===== config.mk =====
export PLATFORM = ihp-sg13g2
export DESIGN_NAME = vec_gather
export DESIGN_NICKNAME = d
export VERILOG_FILES = /design/src/rtl/vec_gather.sv
export SDC_FILE = /design/constraint.sdc
export NUM_CORES = 1
export LEC_CHECK = 0
export BUFFER_PORTS_ARGS = -buffer_cell sg13g2_buf_2
export CAP_MARGIN = 20
export CORE_UTILIZATION = 50
export CTS_BUF_LIST = sg13g2_buf_16
export CTS_CLUSTER_DIAMETER = 50
export DETAILED_ROUTE_END_ITERATION = 6
export PLACE_DENSITY = 0.76
export SLEW_MARGIN = 20
export SYNTH_ARGS = -nofsm -noshare
export SYNTH_HDL_FRONTEND = slang
export SYNTH_SLANG_ARGS = --single-unit

===== constraint.sdc =====
create_clock -name clk -period 3.43 [get_ports clk]
set_clock_uncertainty 0.05 [all_clocks]
set_input_delay 0.5145 -clock clk [delete_from_list [all_inputs] [get_ports clk]]
set_output_delay 0.5145 -clock clk [all_outputs]
set_load 0.03 [all_outputs]

===== src/rtl/vec_gather.sv =====
// vec_gather: ingress stage for the vector-tile register-file coordinator.
// Collects scalar words from the network over a valid/ready link into a
// lane vector (num_inputs+1 lanes, lane 0 = first word). It then runs the
// write_en / write_rdy / write_ack handshake that commits the vector.
// The network link is back-pressured while a vector is being committed.
//
// Ports:
//   clk, reset      clock, synchronous active-high reset
//   in_valid/ready  network word handshake (in_ready is combinational)
//   in_data/in_last network word; in_last zero-fills the remaining lanes
//   write_en        registered write request, held until write_ack
//   write_rdy       coordinator can take a write
//   write_ack       regfile write complete
//   w_data_out      assembled vector, driven straight from the lane registers
//   busy            not idle (state != FILL or lane index != 0)
//   ack_timeout     sticky abort flag
//
// Optional feature (macro VEC_GATHER_ACK_TIMEOUT_EN): aborts a write that sees
// no write_ack for timeout_cycles WRITE cycles and sets ack_timeout. Without
// the macro, ack_timeout is constant 0 and WRITE waits forever for write_ack.
module vec_gather #(
  parameter int unsigned width          = 16,
  parameter int unsigned num_inputs     = 8,
  parameter int unsigned timeout_cycles = 64
) (
  input  logic                            clk,
  input  logic                            reset,
  input  logic                            in_valid,
  output logic                            in_ready,
  input  logic [width-1:0]                in_data,
  input  logic                            in_last,
  output logic                            write_en,
  input  logic                            write_rdy,
  output logic [num_inputs:0][width-1:0]  w_data_out,
  input  logic                            write_ack,
  output logic                            busy,
  output logic                            ack_timeout
);

  localparam int unsigned LANES = num_inputs + 1;
  localparam int unsigned IDX_W = (LANES > 1) ? $clog2(LANES) : 1;
  localparam logic [IDX_W-1:0] LAST_IDX = IDX_W'(LANES - 1);

  typedef enum logic [1:0] {
    S_FILL,
    S_WAIT_RDY,
    S_WRITE,
    S_RELEASE
  } state_e;

  state_e                         state_q;
  logic [IDX_W-1:0]               idx_q;
  logic [num_inputs:0][width-1:0] lane_q;
  logic                           write_en_q;
  logic                           busy_q;
  logic                           ack_timeout_q;
  logic                           accept;
  logic                           tmo_hit;

  // Words are only taken while filling and never during reset.
  assign in_ready = (state_q == S_FILL) && !reset;
  assign accept   = in_valid && in_ready;

  assign write_en    = write_en_q;
  assign busy        = busy_q;
  assign ack_timeout = ack_timeout_q;
  assign w_data_out  = lane_q;

`ifdef VEC_GATHER_ACK_TIMEOUT_EN
  localparam int unsigned TMO_W = (timeout_cycles > 1) ? $clog2(timeout_cycles) : 1;
  localparam logic [TMO_W-1:0] TMO_LAST = TMO_W'(timeout_cycles - 1);

  logic [TMO_W-1:0] tmo_cnt_q;

  assign tmo_hit = (tmo_cnt_q == TMO_LAST);

  // WRITE-cycle counter; held at zero outside WRITE so every entry starts at 0.
  always_ff @(posedge clk) begin
    if (reset) begin
      tmo_cnt_q <= '0;
    end else if (state_q != S_WRITE) begin
      tmo_cnt_q <= '0;
    end else if (!write_ack && !tmo_hit) begin
      tmo_cnt_q <= tmo_cnt_q + TMO_W'(1);
    end
  end
`else
  logic unused_tmo;

  assign tmo_hit    = 1'b0;
  assign unused_tmo = ^32'(timeout_cycles);
`endif

  // Main control FSM with registered outputs.
  always_ff @(posedge clk) begin
    if (reset) begin
      state_q       <= S_FILL;
      idx_q         <= '0;
      lane_q        <= '0;
      write_en_q    <= 1'b0;
      busy_q        <= 1'b0;
      ack_timeout_q <= 1'b0;
    end else begin
      case (state_q)
        S_FILL: begin
          if (accept) begin
            lane_q[idx_q] <= in_data;
            busy_q        <= 1'b1;
            if (idx_q == LAST_IDX || in_last) begin
              // Short vector: lanes beyond the last word read as zero.
              for (int unsigned i = 0; i < LANES; i++) begin
                if (IDX_W'(i) > idx_q) begin
                  lane_q[IDX_W'(i)] <= '0;
                end
              end
              idx_q   <= '0;
              state_q <= S_WAIT_RDY;
            end else begin
              idx_q <= idx_q + IDX_W'(1);
            end
          end
        end

        S_WAIT_RDY: begin
          if (write_rdy) begin
            write_en_q <= 1'b1;
            state_q    <= S_WRITE;
          end
        end

        S_WRITE: begin
          // A write_ack on the terminal count takes priority over the abort.
          if (write_ack) begin
            write_en_q <= 1'b0;
            state_q    <= S_RELEASE;
          end else if (tmo_hit) begin
            write_en_q    <= 1'b0;
            ack_timeout_q <= 1'b1;
            state_q       <= S_RELEASE;
          end
        end

        S_RELEASE: begin
          // One idle cycle lets the coordinator drop write_ack.
          lane_q  <= '0;
          busy_q  <= 1'b0;
          state_q <= S_FILL;
        end

        default: begin
          state_q <= S_FILL;
        end
      endcase
    end
  end

endmodule

# Word-level counts from Yosys, hierarchy flattened
# Index checks and enable logic that the tools add are counted.
[totals] input_bits=22 word_cells=69 ff_bits=152
[op_classes] reduce_logical=12 n_lt_le_gt_ge=10 n_addsub=1 n_mux=25 n_eq_ne=8
[ops] op="144-bit one-hot mux with 2 select lines" n=1
[ops] op="144-bit bitwise mux" n=1
[ops] op="144-bit 2-to-1 mux" n=1
[ops] op="16-bit 2-to-1 mux" n=9
[ops] op="128-bit 2-to-1 mux" n=1
[ops] op="16-bit demux with 4-bit select" n=1
[ops] op="3-bit by 4-bit > comparator with 1-bit output (first input constant)" n=4
[ops] op="2-bit by 4-bit > comparator with 1-bit output (first input constant)" n=2
[ops] op="2-bit 2-to-1 mux" n=4
[ops] op="2-bit one-hot mux with 4 select lines" n=1
[ops] op="2-bit inequality test (second input constant)" n=3
[ops] op="4-bit by 5-bit < comparator with 1-bit output (second input constant)" n=1
[ops] op="4-bit by 1-bit adder with 4-bit output (second input constant)" n=1
[ops] op="2-bit equality test (second input constant)" n=2
[ops] op="4-bit equality test (second input constant)" n=1
[ops] op="4-bit by 1-bit greater-or-equal comparator with 1-bit output (second input constant)" n=1
[ops] op="1-bit by 4-bit > comparator with 1-bit output (first input constant)" n=1
[ops] op="4-bit > comparator (first input constant)" n=1
[ops] op="4-bit 2-to-1 mux" n=1
[ops] op="1-bit one-hot mux with 2 select lines" n=2
[ops] op="2-bit AND reduction" n=2
[ops] op="4-bit AND reduction" n=1
[ops] op="2-bit nonzero test" n=2
[ops] op="1-bit logical AND" n=3
[ops] op="7 further kinds" n=9

# Longest topological paths before layout
# Gate-level depths: netlist of the first run.
[logic_depth] ltp_word=9 mapped_depth=10 mapped_depth_nobuf=5

# Least setup slack after synthesis of the first run
# OpenSTA, ideal clock, no wires.
[synth_timing] kind="input to register" startpoint="input reset" endpoint="register lane_q (netlist bit w_data_out[21])" setup_time_ps=123 n_path_buf=4 path_slack_ps=1827 cell_stages=9 arrival_ps=1430 cell_sequence="buf_4 > or3_1 > buf_4 > inv_8 > nand4_1 > o21ai_1 > buf_4 > buf_16 > a21oi_2"
[synth_via] elab_chain_len=5
[synth_lines] item="start, declared" line="27" source="input logic reset,"
[synth_lines] item="1-bit logical NOT" line="61" source="assign in_ready = (state_q == S_FILL) && !reset;"
[synth_lines] item="1-bit logical AND" line="61"
[synth_lines] item="via in_ready" line="29" source="output logic in_ready,"
[synth_lines] item="1-bit logical AND" line="62" source="assign accept = in_valid && in_ready;"
[synth_lines] item="2-bit inequality test (no line)"
[synth_lines] item="2-bit AND reduction (no line)"
[synth_lines] item="end signal, assigned by index" line="107" source="lane_q[idx_q] <= in_data;"
[synth_lines] item="end, declared" line="53" source="logic [num_inputs:0][width-1:0] lane_q;"
# The timed path passes the listed nets, and every way through them passes these cells.
# A chain may end at the register's enable or synchronous reset.

# Worst setup path after layout of the first run
[layout_timing] startpoint="input reset" endpoint="register lane_q (netlist bit w_data_out[87])"
[layout_via] elab_chain_len=5
[layout_lines] item="1-bit logical NOT" line="61"
[layout_lines] item="1-bit logical AND" line="61"
[layout_lines] item="1-bit logical AND" line="62"
[layout_lines] item="2-bit inequality test (no line)"
[layout_lines] item="2-bit AND reduction (no line)"
# Several ways; a longest one is shown, not always the timed one.

==> results of run 1 <==
final cells by class:
type,count,share of cell area [%]
Clock inverter,8,0.244
Multi-Input combinational cell,492,25.7
Timing Repair Buffer,278,13.0
Inverter,20,0.681
Tie cell,153,6.22
Clock buffer,49,12.4
Sequential cell,152,41.7
worst paths after layout:
path | from | end | slack (ps) | cells past startpoint
worst max-delay path | reset | w_data_out[87]$_SDFFE_PP0P_ | 1470 | 9
worst min register to register | w_data_out[98]$_SDFFE_PP0P_ | w_data_out[98]$_SDFFE_PP0P_ | 250 | 2
worst max register to register | state_q[0]$_SDFFE_PP0P_ | w_data_out[87]$_SDFFE_PP0P_ | 1610 | 8
worst min-delay path | w_data_out[98]$_SDFFE_PP0P_ | w_data_out[98]$_SDFFE_PP0P_ | 250 | 2
logic make-up after synthesis:
| family | share of synthesized area [%] |
|---|---|
| XOR/XNOR | 0.221 |
| other | 0.111 |
| multiplexers | 0.829 |
| flip-flops | 56.7 |
| AND/OR/NAND/NOR | 14.1 |
| AO/OA/AOI/OAI | 19.8 |
| buffers and inverters | 8.21 |
worst max-delay path, stage by stage:
cell     delay (ps)
buf_2            90
or3_1           220
inv_8            60
a22oi_1         280
buf_1           240
buf_1           220
buf_1           230
o21ai_1         120
a21oi_1          90
sequential cells by signal, summed over array words and instances (netlist names):
register	cells
write_en	1
state_q	2
busy	1
idx_q	4
w_data_out	144
synth_stat cells (6+ instances only):
library cell	n
dfrbpq_1	152
o21ai_1	150
nand3_1	125
a21oi_1	99
buf_1	44
nand2_1	41
buf_2	38
a21oi_2	21
inv_1	19
and2_1	11
nor2_1	11
nor2b_1	7
buf_4	6
mux2_1	6
power groups by stage:
| stage | logic, W | clock network, W | registers (W) |
|---|---|---|---|
| floorplan | 0.000142 | 0 | 0.00246 |
| CTS | 0.000210 | 0.00282 | 0.00243 |
| finish | 0.000215 | 0.00281 | 0.00243 |
| global route | 0.000235 | 0.00291 | 0.00243 |
| global placement | 0.000207 | 0 | 0.00245 |
| detailed placement | 0.000208 | 0 | 0.00245 |
layer usage:
metal | vias to the layer above | global-route usage (%) | part of all wire [%]
Metal3 | 196 | 17.7 | 45
Metal2 | 3056 | 27.4 | 51
Metal5 | - | 0 | 0.055
Metal1 | 3382 | - | -
Metal4 | 2 | 0.114 | 3.6
per-stage QoR:
stage | worst slack, ps | area, sq um
floorplan | 1830 | 14200
global placement | 1280 | 15600
detailed placement | 1210 | 15600
CTS | 1520 | 17900
global route | 1360 | 17900
finish | 1470 | 17900
==> results summary, run 1 <==
The Metal3 layer wire length in the routed design is 14.7 mm. The worst setup path is captured at a flop. The antenna diode instance count came out at 0. For the worst setup path, the data required time is around 3500 ps. The biggest area contributor in the post-synthesis netlist is dfrbpq_1. The run finished, with violations left. The mapped netlist covers between 10000 and 15000 sq um. The first detailed-routing pass ran for 4 iterations. The combinational share of power is under 10%. The total grt overflow came out at 0. The mean number of vias per cell came out at 5.76. The final critical-path required period is 1960 ps. The total via count after detailed routing came out at around 6600.

The area of combinational cells with multiple inputs is 4590 sq um. The number of violations reported at the end of detailed-routing iteration 0 is 418. Once detailed placement completed, the half-perimeter wirelength came to 24.3 mm. The number of nets in the final layout is about 1200. The most common library cell in the layout ignoring fill and taps is buf_2. The area of all sequential standard cells is 7450 sq um. The switching power of the nets is 0.000910 W. The post-cts hold buffer count came out at 0. The total of max-cap violations is 0. The highest ir drop seen on vdd came out at about 4.3 mV. Dividing total power by cell area gives a power density of 306 nW/um^2. The total setup buffers inserted after CTS came out at 0. The clock tree from TritonCTS is built. For the pin with the worst max-slew slack, the measured transition is 373 ps. The switching share of power is 16.7%. In the final routing, the length of wire on Metal2 measures around 17 mm.

The worst slack on hold paths came out at 247 ps. The wire length reported by the detailed router came out at 32.5 mm. Of the cells placed in the final design, the portion with a size suffix greater than 1 is approximately a fifth. In the routed design, unresolved DRC markers number 0.

The maximum number of pins on one net before global-route repair came out at 17. The average wire length per cell after detail routing is roughly 28 um. The flow inserted 0 tap cells.

The mean post-synth cell area is 17.3 sq um. Counting every sink on the clock net gives 152. STA puts the critical path data arrival time at 2060 ps.

The horizontal extent of the die came out at about 200 um. The number of global-route vias before repair is 6716. The global-route wire length before repair is 48.3 mm.

For this run, the leading register cell type out of synthesis is dfrbpq_1. Setup repair after global routing left no endpoint under its margin. The post-route total power is 0.00546 W. STA classifies the critical path startpoint as a primary input. In the post-synthesis netlist, the biggest area contributors are dfrbpq_1, o21ai_1, nand3_1, a21oi_1, buf_2. In this run the tool buffered the top-level ports with approximately 170 buffer cells. The number of fill cells is 1208. The growth of design area from synthesis to finish is 36.0%. The die is 197 um tall. The max-fanout violation count came out at 1. The post-synthesis instance total came out at about 760. In this run the standard cell core region covers 25700 sq um. The largest buffer count on any clock path came out at 3.

The final max-slew violation count is 0. The number of H-tree levels came out at 5. The number of distinct library cells after synthesis came out at 33. For this run, the number of standard cells in the final layout without fillers is approximately 1200. Registers are responsible for ~45% of the overall power. The share of the synthesized area in the top cell type is 56.7%. The number of primary I/O pins is 170. The cell at the root of the clock tree is buf_16. The part of the total power dissipated in the clock network is 51.5%. The number of buffers added by the clock tree synthesis step is 49. The worst slew slack as a fraction of its limit came out at between 80% and 90%. The internal power consumption is 0.00455 W. The final design utilization came out at a little over two thirds. The initial antenna violation count came out at 0. The clock-pin slew of the registers on the worst-case setup and hold paths came out at approximately 20 ps.

The largest fanout on the critical path is 8. The path category of the worst min-delay check is flop to flop. The analysis attributes to cell leakage a power of 616 nW. In this run, placement finished with an instance count of 1095. Derived from the worst setup path, the maximum achievable clock frequency is about 0.51 GHz.

The hold violation count in the final report came out at 0. The source-to-sink clock delay at the later pin of the worst-skew pair came out at 290 ps. The post-route fraction of the period consumed by the critical path is a little under three fifths. The global routing usage summed across all routing layers is between 10% and 20%. The library cells used most frequently in the layout, excluding fill and tap cells, are buf_2, dfrbpq_1, tiehi. The floorplan has 42 rows. The effective utilization at floorplan is 51.1%. The routed wire length on Metal4 came out at 1.17 mm. The sequential element share of the synthesized area came out at approximately 57%.

The floorplan step defined a die boundary enclosing 38800 sq um. The number of cells upsized or downsized after cts came out at 0. The post-synthesis register bit count came out at between 150 and 200.

The worst setup path is of the primary input to flop kind. The total negative slack for setup checks is 0 ps. Setup violations remaining at the end of the flow were counted as 0. The checks that failed: fanout limit. The total of warnings raised by yosys came out at 1. The routability congestion estimate from global placement is about 0.51. The remaining antenna violation count after routing came out at 0.
Note: power is estimated with default switching activity, not from simulation.
==> run 2, diff against run 1 <==
Settings changed: ABC_AREA set to 1, PLACE_DENSITY 0.76 to 0.75.
Clock period 3.43 ns to 1.9 ns, I/O delays scaled along.
==> results summary, run 2 <==
The maximum number of pins on one net before global-route repair came out at 17 (unchanged). The total setup violations reported at the end of the flow was 0 (unchanged). The post-synthesis register bit count is 152 (unchanged). The register-to-register setup slack came to 380 ps (-1230 ps). The logic depth of the worst register-to-register path came out at 8 (unchanged). The wire length reported by the detailed router came out at 34.3 mm (+5.5%). The number of distinct library cells after synthesis came to 25 (-24%). The family with the most delay on the worst path is simple AND/OR/NAND/NOR gates.

The total grt overflow is 0 (unchanged). The netlist area before placement is 14200 sq um (+8.0%). The largest total area in the synthesized netlist belongs to dfrbpq_1. The largest incremental delay on the critical path is 250 ps (-30 ps). The kind of start point of the critical path is a flop. TritonCTS built the clock tree.

The number of primary I/O pins was 170 (unchanged). The routability congestion estimate from global placement is 0.551 (+7.7%). The total of max-cap violations came to 0 (unchanged). The post-synthesis instance total is 979 (+29%). The maximum achievable frequency came out at 0.657 GHz.

The power per cell area is 517 nW/um^2 (+69%). The total of warnings raised by yosys is 1 (unchanged). The final max-slew violation count came out at 0 (unchanged). The count of unresolved DRC violations after routing is 0 (unchanged). The area inside the core boundary was 27900 sq um (+8.8%). Sorting the synthesized cells by area gives the leading types as dfrbpq_1, nand2_1, nor2_1, nand3_1, nand2b_1. The number of fill cells came out at 1401 (+16%). The library cell used most frequently in the layout, excluding fill and tap cells, is nand2_1. The initial antenna violation count is 0 (unchanged).

The number of H-tree levels came out at 5 (unchanged). For the finished layout, the period the worst path requires is 1520 ps. The number of flip-flops under the largest register name was 144 (unchanged). In this run the critical register-to-register path is captured at w_data_out[12]$_SDFFE_PP0P_. The mean number of vias per cell is 5.28 (-8.4%).

The worst setup path is captured at a flop. The path class of the tightest hold or removal check is primary input to flop. The number of optimization iterations in the first detailed-route pass is 4 (unchanged). The checks that failed: fanout limit.

The most used cell along the critical path is nor2_1. The total number of clock tree sinks came out at 152 (unchanged). The worst register-to-register path begins at state_q[0]$_SDFFE_PP0P_. The post-cts hold buffer count is 0 (unchanged).

The sequential element share of the synthesized area came to 52.5% (-4.2 points). The area of combinational cells with multiple inputs is 5970 sq um (+30%). The static leakage power came to 663 nW (+7.7%).

The hold violation count in the final report is 0 (unchanged). The highest ir drop seen on vdd came out at 11.5 mV (+170%). The required time of the critical path was 2010 ps (-1530 ps).

The primary flip-flop cell chosen by synthesis mapping is dfrbpq_1. Of the available clock period, the critical path in the final layout requires 80.1%. The max-fanout violation count is 1 (unchanged).

The average wire length per cell after detail routing came out at 24.6 um (-13%). The cell at the root of the clock tree is buf_16. The count of cells along the worst hold path came out at 3 (+1).

The share of layout cells above drive strength 1 is 20.0% (-1.1 points). The number of cells upsized or downsized after cts is 0 (unchanged). The clock-pin slew of the registers on the worst-case setup and hold paths is 20 ps (about the same). The area of the die is 41400 sq um (+6.6%). The number of cell rows came out at 44 (+4.8%).

The total setup buffers inserted after CTS is 0 (unchanged). The number of global-route vias before repair came out at 7467 (+11%). The final HPWL from detailed placement is 25.6 mm (+5.5%). The antenna diode instance count came out at 0 (unchanged). Walking the worst path, the cells encountered are nor2_1, nand3_1, buf_1, nor2_1, buf_1, inv_1, nor2_1, nor3_1.

The startpoint of the lowest-slack hold path is in_data[15]. The horizontal extent of the die is 203 um (+3.2%). The number of buffers inserted by port buffering is 168 (unchanged). By startpoint and endpoint, the worst setup path is classified as flop to flop. The growth of design area from synthesis to finish is 35.5%. The worst slack on hold paths is 147 ps (-99.8 ps).

The critical path starts at state_q[0]$_SDFFE_PP0P_. The remaining antenna violation count after routing is 0 (unchanged). The mean post-synth cell area came out at 14.5 sq um (-16%). The endpoint arrival time on the critical path is 1630 ps (-430 ps). Counting instances in the post-synthesis netlist gives the leading cell types as nand2_1, nor2_1, dfrbpq_1. The number of nets in the final layout is 1408 (+21%). The number of tap cells added at floorplan is 0 (unchanged).

The source-to-sink clock delay at the later pin of the worst-skew pair is 290 ps (about the same). The share of the synthesized area in the top cell type is 52.5% (-4.2 points). The most common cell in the netlist is nand2_1. The effective utilization at floorplan came out at 50.8% (-0.36 points). The worst slew slack as a fraction of its limit is 86.0% (+0.85 points). The hold path endpoint is w_data_out[15]$_SDFFE_PP0P_. The flow ran to the end, but the final reports show violations. The number of buffers and inverters on the critical path came out at 3 (-2). The total negative slack for setup checks came out at 0 ps (unchanged). The number of violations reported at the end of detailed-routing iteration 0 came out at 395 (-5.5%). The height of the die is 203 um (+3.2%).

The global routing usage summed across all routing layers was 11.1% (+0.076 points). The actual transition at the worst max-transition pin came to 351 ps (-21.4 ps). The worst-path cell with the longest stage delay is nor2_1. The area of all sequential standard cells is 7450 sq um (unchanged). The number of buffers added by the clock tree synthesis step is 49 (unchanged). The largest fanout on the critical path came out at 7 (-1). The total via count after detailed routing is 7348 (+11%). The largest buffer count on any clock path is 3 (unchanged). The global-route wire length before repair came out at 52.3 mm (+8.1%).

Leaving out fill and tap cells, the most frequent cells in the layout are nand2_1, nor2_1, buf_2. Setup repair after global routing left no endpoint under its margin.
run 2: worst max-delay path by stage:
stage                     cells past startpoint  slack [ps]                           to
final                                         8         380  w_data_out[12]$_SDFFE_PP0P_
after detailed placement                      9         300  w_data_out[10]$_SDFFE_PP0P_
after CTS                                     8         380  w_data_out[11]$_SDFFE_PP0P_
after global routing                          8         230  w_data_out[15]$_SDFFE_PP0P_
after global placement                        9         290  w_data_out[11]$_SDFFE_PP0P_
after floorplan                               9         730  w_data_out[21]$_SDFFE_PP0P_
run 2: where the power goes:
group | switching [W] | internal, W
combinational | 0.000328 | 0.000117
clock | 0.00133 | 0.00374
sequential | 0.0000171 | 0.00440
run 2: final cells by class:
cell class              instances  area share (%)
flip-flops and latches        152            38.7
inverters                      37            1.10
clock buffers                  49            11.6
tie cells                     153            5.78
clock inverters                 8           0.227
repair buffers                263            11.5
multi-input cells             730            31.1
run 2: stage by stage:
| step | setup slack [ps] | total power, W | utilization (%) | instances | area [sq um] |
|---|---|---|---|---|---|
| after detailed placement | 303 | 0.00488 | 60.7 | 1335 | 17000 |
| after global routing | 230 | 0.0101 | 68.8 | 1392 | 19200 |
| after floorplan | 729 | 0.00472 | - | 1130 | 15300 |
| after global placement | 294 | 0.00487 | 60.7 | 1335 | 17000 |
| final | 378 | 0.00993 | 68.8 | 1392 | 19200 |
| after CTS | 382 | 0.00995 | 68.8 | 1392 | 19200 |
run 2: cell families after synthesis:
kind of cell    count (synthesis)  share of synthesized area (%)
other cells                     2                          0.102
buf+inv                        95                           5.32
xor+xnor                        1                          0.102
flops                         152                           52.5
compound gates                 40                           2.67
simple gates                  689                           39.3
run 2: worst min-delay path, delay by kind of cell:
family / cells / cell delay, ps
buf+inv: 1 / 60
simple gates: 2 / 100
run 2: metal layers:
layer / track usage [%] / wire, um / vias up
Metal1: - / - / 3854
Metal4: 0.377 / 1220 / 0
Metal2: 27.9 / 17800 / 3313
Metal5: 0 / 0 / -
Metal3: 17.4 / 15200 / 181
==> run 3, diff against run 2 <==
Settings changed: ABC_AREA 1 to 0, PLACE_DENSITY 0.75 to 0.79.
Clock period 1.9 ns to 1.39 ns, I/O delays scaled along.
==> results summary, run 3 (synthesized netlist as in run 1, its figures left out) <==
The flow ran to the end, but the final reports show violations. The final reports fail on fanout limit. The largest fanout on the critical path is 8 (+1). The final design utilization is 72.4% (+3.6 points). The total grt overflow came out at 0 (unchanged). The post-cts hold buffer count came out at 0 (unchanged). The most common library cell in the layout ignoring fill and taps is buf_2. The horizontal extent of the die is 197 um (-3.1%).

The number of fill cells came to 1126 (-20%). The static leakage power was 597 nW (-10%). The number of violations reported at the end of detailed-routing iteration 0 is 344 (-13%). The clock-pin slew of the registers on the worst-case setup and hold paths is 20 ps (about the same). The final max-slew violation count came out at 0 (unchanged). The global-route wire length before repair came out at 50.3 mm (-3.8%). The library cells used most frequently in the layout, excluding fill and tap cells, are buf_2, dfrbpq_1, tiehi. Setup repair after global routing left no endpoint under its margin. The antenna diode instance count is 0 (unchanged). The mean number of vias per cell came out at 5.79 (+9.6%). The maximum achievable frequency came to 0.748 GHz (+14%). The final critical-path required period is 1340 ps (-185 ps).

The maximum number of pins on one net before global-route repair is 17 (unchanged). The remaining antenna violation count after routing was 0 (unchanged). The pre-CTS setup slack came out at -11.2 ps (-314 ps). The routability congestion estimate from global placement came to 0.527 (-4.3%).

The total setup buffers inserted after CTS came out at 0 (unchanged). The number of H-tree levels is 5 (unchanged). The initial antenna violation count came out at 0 (unchanged). The area inside the core boundary is 25700 sq um (-8.1%). The height of the die is 197 um (-3.1%). The final HPWL from detailed placement came to 25.3 mm (-1.5%).

The count of cells along the worst hold path came out at 3 (unchanged). The hold violation count in the final report is 0 (unchanged). The worst setup path is captured at a flop. The worst setup slack after layout is 53.1 ps (-325 ps).

The required time of the critical path came out at 1480 ps (-530 ps). The number of cell rows is 42 (-4.5%). The max-fanout violation count is 1 (unchanged).

The number of buffers inserted by port buffering is 168 (unchanged). The worst setup path is launched from a flop. The largest buffer count on any clock path is 3 (unchanged). The number of flip-flops under the largest register name is 144 (unchanged). The number of optimization iterations in the first detailed-route pass came out at 6 (+2). The share of layout cells above drive strength 1 was 25.8% (+5.7 points). The cell sitting at the root of the clock tree is a buf_16. The power per cell area is 731 nW/um^2 (+41%). The area of the die was 38800 sq um (-6.2%). The number of tap cells added at floorplan came out at 0 (unchanged). The source-to-sink clock delay at the later pin of the worst-skew pair came out at 280 ps (about the same). Compared with the post-synthesis result, the final layout area differs by 41.6%. The path category of the worst min-delay check is primary input to flop. The number of primary I/O pins is 170 (unchanged). The effective utilization at floorplan came out at 51.1% (+0.36 points). The actual transition at the worst max-transition pin came out at 263 ps (-88.6 ps). The setup path with the least slack is of type flop to flop. The total negative slack for setup checks came out at 0 ps (unchanged).

The wire length reported by the detailed router was 34.0 mm (-0.81%). The global routing usage summed across all routing layers is 11.5% (+0.41 points). The average wire length per cell after detail routing came out at 28.7 um (+17%). The number of buffers added by the clock tree synthesis step came out at 49 (unchanged). The total setup violations reported at the end of the flow is 0 (unchanged). TritonCTS built the clock tree. The highest ir drop seen on vdd came out at 22.3 mV (+93%). The logic depth of the worst register-to-register path came out at 7 (-1). The total number of clock tree sinks is 152 (unchanged). The total of max-cap violations came out at 0 (unchanged). The worst slew slack as a fraction of its limit came out at 89.5% (+3.5 points).

The endpoint arrival time on the critical path is 1430 ps (-200 ps). The total via count after detailed routing is 6851 (-6.8%). The number of global-route vias before repair came out at 6919 (-7.3%). The post-route fraction of the period consumed by the critical path came to 96.2% (+16 points).

The count of unresolved DRC violations after routing is 0 (unchanged). The worst slack on hold paths is 59.5 ps (-87.5 ps). The number of nets in the final layout is 1200 (-15%).
-- run 3: worst paths after layout --
kind / startpoint / to / slack (ps)
min: in_data[14] / w_data_out[62]$_SDFFE_PP0P_ / 60
max: state_q[0]$_SDFFE_PP0P_ / w_data_out[135]$_SDFFE_PP0P_ / 50
min reg2reg: w_data_out[7]$_SDFFE_PP0P_ / w_data_out[7]$_SDFFE_PP0P_ / 240
max reg2reg: state_q[0]$_SDFFE_PP0P_ / w_data_out[135]$_SDFFE_PP0P_ / 50
-- run 3: area by class of cell --
cell class                 count  area (sq um)  area share [%]
sequential                   152          7450            40.0
clock inverter                 8          43.5           0.234
clock buffer                  49          2220            12.0
multi-input combinational    492          4600            24.7
inverter                      20           122           0.654
tie                          153          1110            5.97
timing repair buffer         310          3050            16.4
-- run 3: per-stage QoR --
step,std cells,instance area (sq um),power [W]
4_1_cts,1184,18600,0.0136
6_report,1184,18600,0.0136
2_1_floorplan,910,14200,0.00643
5_1_grt,1184,18600,0.0139
3_3_place_gp,1127,16300,0.00666
3_5_place_dp,1127,16300,0.00667
-- run 3: critical path, cell delays in order (launching register included) --
cell,delay (ps)
dfrbpq_1,170
or3_2,230
o21ai_1,170
buf_8,130
buf_8,80
buf_1,120
nand3_1,120
a21oi_1,110
-- run 3: metal layers --
| layer | share of wire (%) | GRT usage [%] | up-vias | wire [um] |
|---|---|---|---|---|
| Metal1 | - | - | 3459 | - |
| Metal2 | 51 | 28.8 | 3158 | 17300 |
| Metal3 | 45 | 18.1 | 226 | 15200 |
| Metal4 | 4.4 | 0.331 | 8 | 1500 |
| Metal5 | 0.12 | 0 | - | 41 |
-- run 3: power breakdown --
group	switching (W)	total [W]	internal [W]
sequential	0.0000165	0.00601	0.00599
combinational	0.000423	0.000639	0.000215
clock	0.00182	0.00694	0.00512
total	0.00226	0.0136	0.0113
-- run 3: timing repair --
| item | 4_1_cts | 5_1_grt |
|---|---|---|
| gates resized for setup | 0 | 4 |
| hold endpoints to repair | 0 | 0 |
| setup endpoints to repair | 0 | 6 |
